File: config.mk
export PLATFORM = asap7
export DESIGN_NAME = stdcell_bist_ctrl
export DESIGN_NICKNAME = d
export VERILOG_FILES = /design/src/rtl/stdcell_bist_pkg.sv /design/src/rtl/stdcell_bist_misr.sv /design/src/rtl/stdcell_bist_ctrl.sv
export SDC_FILE = /design/constraint.sdc
export NUM_CORES = 1
export LEC_CHECK = 0
export ABC_AREA = 1
export BUFFER_PORTS_ARGS = -buffer_cell BUFx2_ASAP7_75t_R
export CORE_MARGIN = 1
export CORE_UTILIZATION = 58
export CORNER = TC
export CTS_CLUSTER_DIAMETER = 25
export DETAILED_ROUTE_END_ITERATION = 8
export GPL_TIMING_DRIVEN = 0
export PLACE_DENSITY = 0.86
export SKIP_LAST_GASP = 1
export SLEW_MARGIN = 20
export SYNTH_ARGS = -nofsm -noshare
export SYNTH_HDL_FRONTEND = slang
export SYNTH_SLANG_ARGS = --single-unit
File: constraint.sdc
# times in ps, capacitances in fF
create_clock -name clk -period 260 [get_ports clk]
set_input_delay 52 -clock clk [delete_from_list [all_inputs] [get_ports clk]]
set_output_delay 52 -clock clk [all_outputs]
set_load 0.5 [all_outputs]
File: src/rtl/stdcell_bist_pkg.sv
// Shared types and helpers for the standard-cell BIST controller.
package stdcell_bist_pkg;

    typedef enum logic [1:0] {
        IDLE = 2'd0,
        LOAD = 2'd1,
        RUN  = 2'd2,
        DONE = 2'd3
    } bist_state_t;

    // Feedback taps 8,6,5,4 of the 8-bit pattern LFSR (bits 7,5,4,3).
    localparam logic [7:0]  LFSR_TAPS    = 8'hB8;
    localparam logic [15:0] DEFAULT_POLY = 16'h1021;
    localparam int          MISR_MAX_W   = 32;

    // One MISR step for a w-bit register held right-aligned in a 32-bit word.
    function automatic logic [MISR_MAX_W-1:0] misr_next(
        input logic [MISR_MAX_W-1:0] sig,
        input logic [MISR_MAX_W-1:0] poly,
        input logic                  din,
        input int                    w
    );
        logic [MISR_MAX_W-1:0] mask;
        logic [MISR_MAX_W-1:0] nxt;
        logic                  msb;
        mask = {MISR_MAX_W{1'b1}} >> (MISR_MAX_W - w);
        msb  = |(sig & (MISR_MAX_W'(1) << (w - 1)));
        nxt  = (sig << 1) ^ (msb ? poly : '0) ^ {{(MISR_MAX_W-1){1'b0}}, din};
        return nxt & mask;
    endfunction

endpackage

File: src/rtl/stdcell_bist_misr.sv
// Serial-input MISR that compacts the cell-under-test response stream.
module bist_misr
    import stdcell_bist_pkg::*;
#(
    parameter int            W    = 16,
    parameter logic [W-1:0]  POLY = W'(DEFAULT_POLY)
) (
    input  logic         clk,
    input  logic         rst_n,
    input  logic         clear,
    input  logic         enable,
    input  logic         serial_in,
    output logic [W-1:0] signature
);

    always_ff @(posedge clk or negedge rst_n) begin
        if (!rst_n) begin
            signature <= '0;
        end else if (clear) begin
            signature <= '0;
        end else if (enable) begin
            signature <= W'(misr_next(MISR_MAX_W'(signature), MISR_MAX_W'(POLY), serial_in, W));
        end
    end

endmodule

File: src/rtl/stdcell_bist_ctrl.sv
// BIST controller: LFSR stimulus to one combinational cell, MISR compaction, golden compare.
// Define STDCELL_BIST_EXHAUSTIVE_EN to replace the LFSR with an exhaustive N_IN-bit counter.
module stdcell_bist_ctrl
    import stdcell_bist_pkg::*;
#(
    parameter int                N_IN   = 3,
    parameter int                LFSR_W = 8,
    parameter logic [7:0]        SEED   = 8'h01,
    parameter int                N_PAT  = 255,
    parameter int                MISR_W = 16,
    parameter logic [MISR_W-1:0] POLY   = MISR_W'(DEFAULT_POLY),
    parameter logic [MISR_W-1:0] GOLDEN = '0
) (
    input  logic              clk,
    input  logic              rst_n,
    input  logic              start,
    output logic [N_IN-1:0]   cut_in,
    input  logic              cut_out,
    output logic              busy,
    output logic              done,
    output logic              pass,
    output logic [MISR_W-1:0] signature,
    output bist_state_t       dbg_state
);

`ifdef STDCELL_BIST_EXHAUSTIVE_EN
    localparam int EFF_PAT = 1 << N_IN;
`else
    localparam int EFF_PAT = N_PAT;
`endif
    localparam int                CNT_W    = $clog2(EFF_PAT + 1);
    localparam logic [LFSR_W-1:0] SEED_EFF = (SEED == 8'h00) ? LFSR_W'(1) : LFSR_W'(SEED);

    bist_state_t       state;
    logic [LFSR_W-1:0] pat;
    logic [LFSR_W-1:0] pat_init;
    logic [LFSR_W-1:0] pat_next;
    logic [CNT_W-1:0]  count;
    logic [MISR_W-1:0] sig_next;

`ifdef STDCELL_BIST_EXHAUSTIVE_EN
    assign pat_init = '0;
    assign pat_next = pat + LFSR_W'(1);
`else
    assign pat_init = SEED_EFF;
    assign pat_next = {pat[LFSR_W-2:0], ^(pat & LFSR_W'(LFSR_TAPS))};
`endif

    // Signature the MISR will hold after absorbing the current response.
    assign sig_next  = MISR_W'(misr_next(MISR_MAX_W'(signature), MISR_MAX_W'(POLY), cut_out, MISR_W));
    assign dbg_state = state;

    // start is a single-cycle request; it is accepted only in IDLE/DONE, busy high means it is ignored.
    always_ff @(posedge clk or negedge rst_n) begin
        if (!rst_n) begin
            state  <= IDLE;
            pat    <= '0;
            cut_in <= '0;
            count  <= '0;
            busy   <= 1'b0;
            done   <= 1'b0;
            pass   <= 1'b0;
        end else begin
            case (state)
                IDLE, DONE: begin
                    if (start) begin
                        state <= LOAD;
                        busy  <= 1'b1;
                        done  <= 1'b0;
                        pass  <= 1'b0;
                    end
                end
                LOAD: begin
                    pat    <= pat_init;
                    cut_in <= pat_init[N_IN-1:0];
                    count  <= '0;
                    state  <= RUN;
                end
                RUN: begin
                    pat    <= pat_next;
                    cut_in <= pat_next[N_IN-1:0];
                    count  <= count + CNT_W'(1);
                    if (count == CNT_W'(EFF_PAT - 1)) begin
                        state <= DONE;
                        busy  <= 1'b0;
                        done  <= 1'b1;
                        pass  <= (sig_next == GOLDEN);
                    end
                end
                default: state <= IDLE;
            endcase
        end
    end

    bist_misr #(
        .W    (MISR_W),
        .POLY (POLY)
    ) u_misr (
        .clk       (clk),
        .rst_n     (rst_n),
        .clear     (state == LOAD),
        .enable    (state == RUN),
        .serial_in (cut_out),
        .signature (signature)
    );

endmodule

==> results of run 1 <==
## timing repair
action	in CTS	in global routing
setup buffers	0	1
endpoints found under the setup margin	0	1
endpoints found under the hold margin	0	0
## synthesized netlist by cell type
library cell  number
NAND2x1           12
BUFx3              3
NAND3x1            4
XOR2x2             4
AO21x1             7
INVx2              4
OAI21x1            4
AO22x1             8
INVx1             29
NAND3x2            1
OAI22x1            8
DFFASRHQNx1       37
AOI22x1            1
OA21x2             2
BUFx2              4
TIEHIx1            1
NOR2x1            16
NOR2x2             6
AOI21x1            2
XNOR2x2            3
AO22x2             8
AO21x2             1
NAND2x2            1
INVx5              1
AO32x1             1
AND2x2             6
AND3x1             2
## cells by family after synthesis
kind of cell / count (synthesis) / synth area share
AO/OA/AOI/OAI: 42 / 0.1899
flip-flops: 37 / 0.5060
XOR/XNOR: 7 / 0.04050
other: 1 / 0.001578
buffers and inverters: 41 / 0.07785
AND/OR/NAND/NOR: 48 / 0.1841
## power by group
group | internal (W) | leakage (nW) | switching, W
Clock | 0.0000554 | 1.02 | 0.0000557
Sequential | 0.000189 | 6.19 | 0.0000302
Combinational | 0.0000966 | 16.7 | 0.0000783
## cell type report
type / count / area [um^2] / area share
Sequential cell: 37 / 14.03 / 0.4161
Multi-Input combinational cell: 97 / 11.49 / 0.3408
Timing Repair Buffer: 28 / 2.114 / 0.06272
Tie cell: 37 / 1.618 / 0.04801
Inverter: 34 / 1.604 / 0.04758
Tap cell: 50 / 1.458 / 0.04325
Clock buffer: 8 / 0.8456 / 0.02509
Buffer: 7 / 0.5540 / 0.01644
## routing by layer
| layer | vias to the layer above | routed length, um | track usage |
|---|---|---|---|
| M7 | - | 0 | 0 |
| M6 | 0 | 0 | 0 |
| M5 | 0 | 13 | 0.02582 |
| M2 | 936 | 164 | 0.1628 |
| M1 | 665 | - | - |
| M4 | 19 | 41 | 0.03253 |
| M3 | 79 | 233 | 0.1567 |
## metrics by stage
stage | cell area, um^2 | hold slack [ps] | std cells | util | setup slack (ps)
global placement | 32.72 | 58.39 | 289 | 0.7068 | 16.58
detailed placement | 32.72 | 58.62 | 289 | 0.7068 | 15.27
CTS | 33.56 | 23.75 | 297 | 0.7250 | 8.665
finish | 33.71 | 21.90 | 298 | 0.7282 | 14.80
floorplan | 29.29 | 30.84 | 212 | - | 27.43
global route | 33.71 | 23.91 | 298 | 0.7282 | 7.136
## worst paths after layout
kind	startpoint	to	slack (ps)
max	dbg_state[0]	done	15
min	rst_n	count[5]	22
max reg2reg	dbg_state[0]	done	15
min reg2reg	busy	busy	57
max in group asynchronous	rst_n	u_misr.signature[3]	203
min in group clk	cut_out	u_misr.signature[0]	31
## sequential cells by signal, summed over array words and instances, names as in the netlist
register          flops
busy                  1
count                 8
cut_in                2
dbg_state             2
done                  1
pass                  1
pat                   6
u_misr.signature     16
==> run_results.csv, run 1 <==
group,metric,value,unit
sta,finalCriticalPeriod,245.2,ps
logic_synthesis,ys_ff_latch,37,
grt,grt_first_pass_wirelength,758,um
logic_synthesis,synthDistinctLibCells,27,
worst_setup_path,crit_chain,"INVx5 -> NOR2x2 -> NOR2x2 -> NAND2x2 -> NAND3x2 -> AO21x2",
route,ant_nets,0,
place,place.gp.congestion,0.5122,
place,dp_hpwl,330,um
logic_synthesis,netlist_area,27.72,um^2
clocking,cts_max_path_buffers,2,
floorplanning,die_x,8.912,um
floorplanning,initial_core_util,0.5988,
worst_setup_path,path_max_fanout,8,
run_status,status,"completed",
clocking,holdBufCountCts,0,
place,port_buffers,27,
sta,fmax,4.078,GHz
clocking,clk_pin_slew_worst_paths,35,ps
clocking,htreeDepth,2,
route,routedWlPerCell,1.517,um
floorplanning,dieArea,79.42,um^2
worst_setup_path,slowest_delay,86,ps
logic_synthesis,synth_top_area_cell,"DFFASRHQNx1",
layout,syn_to_final_growth,21.62,%
floorplanning,rows,25,
clocking,clock_sinks,37,
logic_synthesis,syn_area_per_cell,0.1575,um^2
sta,setup_tns,0,ps
layout,layout.nets,251,
worst_setup_path,crit_family,"simple AND/OR/NAND/NOR gates",
worst_setup_path,critPathSlowestCell,"DFFASRHQNx1",
worst_setup_path,worstPathBufferInverterCount,1,
route,drt-total-wl,452,um
floorplanning,coreArea,46.29,um^2
clocking,cts-resized-gates,0,
logic_synthesis,yosysTopAreaCellShare,0.5060,
worst_setup_path,start_kind,"flop",
grt,grtUsageTotal,0.07722,
worst_setup_path,r2r_cells,6,
route,first_pass_iters,3,
power,finalPower,0.0005054,W
sta,finalSetupViolations,0,
job,maxCapViolCount,0,
layout,n_antenna_cell,0,
route,drtIter0Drc,39,
worst_setup_path,worstPathRequired,297,ps
sta,fin_crit_sh,0.9431,
clocking,insertion_delay,53,ps
clocking,cts_tree,"done",
worst_setup_path,end_kind,"flop",
sta,slew_violations,0,
layout,layout-drive-gt1-share,0.3226,
route,vias_per_cell,5.701,
power,p_per_area,14990,nW/um^2
grt,grt_start_max_net_pins,38,
sta,relSlewSlack,0.5084,
worst_setup_path,crit_top_cell,"NOR2x2",
power,ir_drop,3.396,mV
worst_setup_path,path_class,"flop to flop",
worst_setup_path,path_depth,6,
sta,worstMarginPinSlew,157.3,ps
logic_synthesis,yosys-top-cells-area,"DFFASRHQNx1 51%, NOR2x1 5.0%, INVx1 4.6%",
sta,rsz0062_at_grt,"false",
clocking,clockRootBuffer,"BUFx2",
layout,fillers,236,
layout,final_cell_mix,"37 x BUFx2, 37 x DFFASRHQNx1, 37 x TIEHIx1",
power,power_leakage,23.96,nW
hold_path,hold_class,"input port to async pin",
grt,overflow,0,
clocking,cts-buffers-inserted,5,
route,drc,0,
sta,hold_viol,0,
grt,first_global_vias,1671,
logic_synthesis,synth-seq-area-share,0.5060,
worst_setup_path,worstPathArrival,283,ps
logic_synthesis,syn_inst,176,
floorplanning,die_h,8.912,um
sta,skew,5.178,ps
route,vias,1699,
floorplanning,ios,28,
logic_synthesis,yosys_warnings,1,
(Power assumes the default switching activity.)
==> run 2, diff against run 1 <==
Settings changed: SETUP_SLACK_MARGIN from default to 40.0.
==> run 2 against run 1 <==
  * Fmax up 6.2%
  * Critical endpoint is now pass
  * Critical path type unchanged
  * Combinational power is 23% higher
  * Cell count grew 7.0%
  * Flip-flop and latch count unchanged
  * Register-to-register slack gained 14 ps
  * Count of clock-buffer cells in the layout is the same
  * Non-clock buffer count is 21 higher
  * Power up 6.7%
  * Via count is 8.6% higher
==> run_results.csv, run 2 (synthesis results as in run 1) <==
group,metric,value,unit
run_status,status,"completed",
clocking,insertion_delay,52,ps
grt,grtUsageTotal,0.07777,
layout,largest_register_ffs,16,
sta,finalSetupViolations,0,
route,routedWlPerCell,1.480,um
route,vias_per_cell,5.784,
sta,relSlewSlack,0.4974,
sta,hold_viol,0,
route,first_pass_iters,4,
sta,skew,4.663,ps
floorplanning,ios,28,
sta,rsz0062_at_grt,"true",
power,ir_drop,4.694,mV
sta,fin_ws,29.08,ps
layout,regMostFlops,"u_misr.signature",
worst_setup_path,start_kind,"flop",
route,wl_m2,168,um
floorplanning,rows,25,
layout,syn_to_final_growth,29.19,%
worst_setup_path,crit_family,"simple AND/OR/NAND/NOR gates",
clocking,clockRootBuffer,"BUFx2",
clocking,cts_max_path_buffers,2,
grt,first_global_vias,1721,
worst_setup_path,crit_chain,"BUFx3 -> NOR2x2 -> BUFx3 -> OAI21x1 -> NAND3x2 -> NOR2x2 -> NOR2x2",
place,place_ws,15.68,ps
layout,final_cell_mix,"37 x DFFASRHQNx1, 37 x TIEHIx1, 32 x BUFx3",
layout,fin_util,0.7735,
worst_setup_path,critPathSlowestCell,"DFFASRHQNx1",
floorplanning,initial_core_util,0.5988,
worst_setup_path,worstPathRequired,296,ps
layout,layout.nets,272,
clocking,cts_tree,"done",
route,ant_nets,0,
grt,grt_start_max_net_pins,38,
route,wl_m4,55,um
layout,layout-drive-gt1-share,0.3903,
floorplanning,dieArea,79.42,um^2
place,place.gp.congestion,0.5605,
place,dp_hpwl,340.1,um
floorplanning,die_x,8.912,um
power,p_per_area,15050,nW/um^2
grt,grt_first_pass_wirelength,768,um
clocking,cts-buffers-inserted,5,
route,drc,0,
route,vias,1845,
hold_path,hold_class,"input port to async pin",
worst_setup_path,crit_top_cell,"NOR2x2",
route,drt-total-wl,472,um
grt,overflow,0,
worst_setup_path,worstPathArrival,267,ps
worst_setup_path,slowest_delay,71,ps
route,drtIter0Drc,35,
power,power_leakage,28.25,nW
clocking,htreeDepth,2,
sta,setup_tns,0,ps
sta,slew_violations,0,
layout,final_cells,319,
floorplanning,coreArea,46.29,um^2
layout,n_antenna_cell,0,
layout,fillers,197,
sta,finalCriticalPeriod,230.9,ps
sta,worstMarginPinSlew,160.8,ps
clocking,clock_sinks,37,
job,maxCapViolCount,0,
floorplanning,die_h,8.912,um
sta,fin_crit_sh,0.8881,
layout,reg_top3,"u_misr.signature x16, count x8, pat x6",
place,port_buffers,27,
sta,hold_slack,20.41,ps
route,route.m3.wl,232,um
sta,fmax,4.331,GHz
worst_setup_path,path_max_fanout,7,
worst_setup_path,worstPathBufferInverterCount,2,
worst_setup_path,path_class,"flop to flop",
worst_setup_path,end_kind,"flop",
clocking,clk_pin_slew_worst_paths,34,ps
place,dp.cells,289,
[run 2: cell type report]
class                   count  area, um^2  area share
tie cells                  37       1.618     0.04520
repair buffers             49       4.024      0.1124
plain buffers               7      0.6707     0.01873
inverters                  34       1.677     0.04682
well taps                  50       1.458     0.04072
multi-input cells          97       11.49      0.3208
flip-flops and latches     37       14.03      0.3917
clock buffers               8      0.8456     0.02362
[run 2: power by group]
group / internal, W / switching [W]
combinational: 0.000124 / 0.0000911
clock: 0.0000554 / 0.0000536
sequential: 0.000189 / 0.0000259
[run 2: metal layers]
metal	vias up	global-route usage	part of all wire
M7	-	0	0
M6	0	0	0
M5	0	0.02143	0.034
M4	24	0.02938	0.12
M3	125	0.1587	0.49
M2	989	0.1701	0.36
M1	707	-	-
[run 2: timing repair]
item | in CTS | in global routing
setup buffers | 9 | 13
endpoints found under the setup margin | 45 | 51
hold endpoints to repair | 0 | 0
hold buffers | 0 | 0
pin swaps | 3 | 6
gates resized for setup | 7 | 9
[run 2: final timing paths]
kind	startpoint	to	slack [ps]	cells after the start
worst max register to register	dbg_state[1]	pass	29	7
worst min-delay path	rst_n	u_misr.signature[8]	20	1
min in group clk	cut_out	u_misr.signature[0]	29	3
max in group asynchronous	rst_n	cut_in[0]	202	1
worst max-delay path	dbg_state[1]	pass	29	7
worst min register to register	pat[7]	pat[7]	58	1
[run 2: per-stage QoR]
stage / cell area, um^2 / power [W]
after floorplan: 29.29 / 0.0003395
after global placement: 32.72 / 0.0003953
after detailed placement: 32.72 / 0.0003989
after CTS: 34.51 / 0.0005137
after global routing: 35.81 / 0.0005577
final: 35.81 / 0.0005391
[run 2: worst register-to-register path: cells and delay by family, from the launching register on]
family,cells,stage delay (ps)
AO/OA/AOI/OAI,1,15
AND/OR/NAND/NOR,4,74
flip-flops,1,71
buffers and inverters,2,54
==> run 3, diff against run 2 <==
Settings changed: CORE_UTILIZATION 58 to 55, PLACE_DENSITY 0.86 to 0.83.
==> run 3 against run 2 <==
  * Global-route usage is 0.074 points higher
  * Fmax is 1.0% lower
  * Setup slack worse by 2.4 ps
  * Hold slack better by 0.75 ps
  * Combinational power is 4% higher
  * First-iteration DRC count is 17% lower
  * Final area is 3.8% higher
  * Sequential share of layout area is 1.4 points lower
  * Critical endpoint unchanged
  * Via count is 6.6% higher
  * Critical path depth is 1 higher
  * Count of clock-buffer cells in the layout stayed put
==> run_results.csv, run 3 (synthesis results as in run 1) <==
group,metric,value,unit
worst_setup_path,crit_family,"simple AND/OR/NAND/NOR gates",
layout,layout-drive-gt1-share,0.4214,
layout,multi_input_area,11.68,um^2
floorplanning,rows,25,
layout,layout_commonest_cell,"BUFx3",
clocking,cts_max_path_buffers,2,
clocking,htreeDepth,2,
grt,grt_start_max_net_pins,38,
power,finalPower,0.0005548,W
sta,finalCriticalPeriod,233.3,ps
floorplanning,ios,28,
power,swShare,0.3198,
worst_setup_path,end_kind,"flop",
clocking,insertion_delay,55,ps
route,vias_per_cell,5.958,
worst_setup_path,slowest_delay,65,ps
run_status,status,"completed",
sta,fin_ws,26.68,ps
place,place.gp.congestion,0.5540,
sta,setup_tns,0,ps
power,pwr-share-comb,0.403,
layout,n_antenna_cell,0,
job,maxCapViolCount,0,
route,drc,0,
route,first_pass_iters,3,
route,routedWlPerCell,1.636,um
power,power.switching,0.0001774,W
grt,grt_first_pass_wirelength,788,um
power,internal-power,0.0003773,W
place,dp_hpwl,346.4,um
floorplanning,dieArea,82.77,um^2
layout,layout.nets,283,
place,port_buffers,27,
layout,fillers,212,
clocking,clk_pin_slew_worst_paths,38,ps
sta,fin_crit_sh,0.8974,
sta,fmax,4.286,GHz
grt,grtUsageTotal,0.07851,
floorplanning,die_x,9.098,um
sta,finalSetupViolations,0,
worst_setup_path,path_class,"flop to flop",
grt,overflow,0,
clocking,clockRootBuffer,"BUFx2",
layout,largest_register_ffs,16,
route,drtIter0Drc,29,
hold_path,hold_class,"input port to async pin",
layout,reg_top3,"u_misr.signature x16, count x8, pat x6",
worst_setup_path,r2r_slack,27,ps
worst_setup_path,critPathSlowestCell,"DFFASRHQNx1",
sta,slew_violations,0,
grt,first_global_vias,1748,
route,vias,1966,
worst_setup_path,worstPathArrival,272,ps
worst_setup_path,worstPathBufferInverterCount,2,
sta,skew,6.870,ps
clocking,clock_sinks,37,
worst_setup_path,worstPathRequired,299,ps
power,power_leakage,31.17,nW
sta,worstMarginPinSlew,161.6,ps
sta,relSlewSlack,0.4950,
layout,final_cell_mix,"41 x BUFx3, 37 x DFFASRHQNx1, 37 x TIEHIx1",
power,p_clk_frac,0.210,
sta,rsz0062_at_grt,"true",
power,ir_drop,4.764,mV
clocking,cts_tree,"done",
layout,regArea,14.03,um^2
route,drt-total-wl,540,um
worst_setup_path,crit_chain,"BUFx6f -> INVx5 -> NOR2x2 -> NOR2x2 -> NAND2x2 -> NAND3x2 -> NOR2x2 -> NOR2x2",
clocking,cts-buffers-inserted,5,
worst_setup_path,start_kind,"flop",
sta,hold_viol,0,
worst_setup_path,path_max_fanout,8,
place,place_ws,17.11,ps
floorplanning,die_h,9.098,um
floorplanning,initial_core_util,0.5849,
worst_setup_path,crit_top_cell,"NOR2x2",
route,ant_nets,0,
sta,hold_slack,21.16,ps
layout,regMostFlops,"u_misr.signature",
layout,syn_to_final_growth,34.14,%
power,p_per_area,14920,nW/um^2
floorplanning,coreArea,47.39,um^2
power,seqPwrFrac,0.388,
-- run 3: final timing paths --
check                        startpoint                  end  cells past startpoint
min in group clk                cut_out  u_misr.signature[0]                      3
max in group asynchronous         rst_n  u_misr.signature[4]                      1
max reg2reg                dbg_state[0]                 pass                      8
min reg2reg                      pat[6]               pat[7]                      1
min                               rst_n               pat[7]                      1
max                        dbg_state[0]                 pass                      8
-- run 3: final cells by class --
type | count | area share
Sequential cell | 37 | 0.3773
Multi-Input combinational cell | 97 | 0.3141
Timing Repair Buffer | 60 | 0.1361
Inverter | 34 | 0.04588
Tie cell | 37 | 0.04353
Tap cell | 50 | 0.03922
Clock buffer | 8 | 0.02471
Buffer | 7 | 0.01922
-- run 3: through the flow --
stage,instances,cell area (um^2),utilization
after CTS,312,35.17,0.7422
after floorplan,212,29.29,-
after global routing,330,37.18,0.7846
final,330,37.18,0.7846
after global placement,289,32.72,0.6905
after detailed placement,289,32.72,0.6905
-- run 3: per-layer routing --
layer | up-vias | GRT usage | routed length (um)
M1 | 728 | - | -
M2 | 1071 | 0.1703 | 170
M3 | 132 | 0.1619 | 289
M4 | 35 | 0.02156 | 53
M5 | 0 | 0.02954 | 27
M6 | 0 | 0 | 0
M7 | - | 0 | 0
-- run 3: power by group through the flow --
stage	Clock, W	Combinational, W	Sequential, W
after CTS	0.000118	0.000196	0.000214
after global placement	0	0.000174	0.000223
after detailed placement	0	0.000176	0.000224
after floorplan	0	0.000120	0.000220
final	0.000116	0.000223	0.000215
after global routing	0.000123	0.000234	0.000217
-- run 3: what timing repair did --
| item | 4_1_cts | 5_1_grt |
|---|---|---|
| hold buffers | 0 | 0 |
| setup endpoints to repair | 46 | 48 |
| resized for setup | 8 | 15 |
| pin swaps | 2 | 8 |
| setup buffers | 15 | 18 |
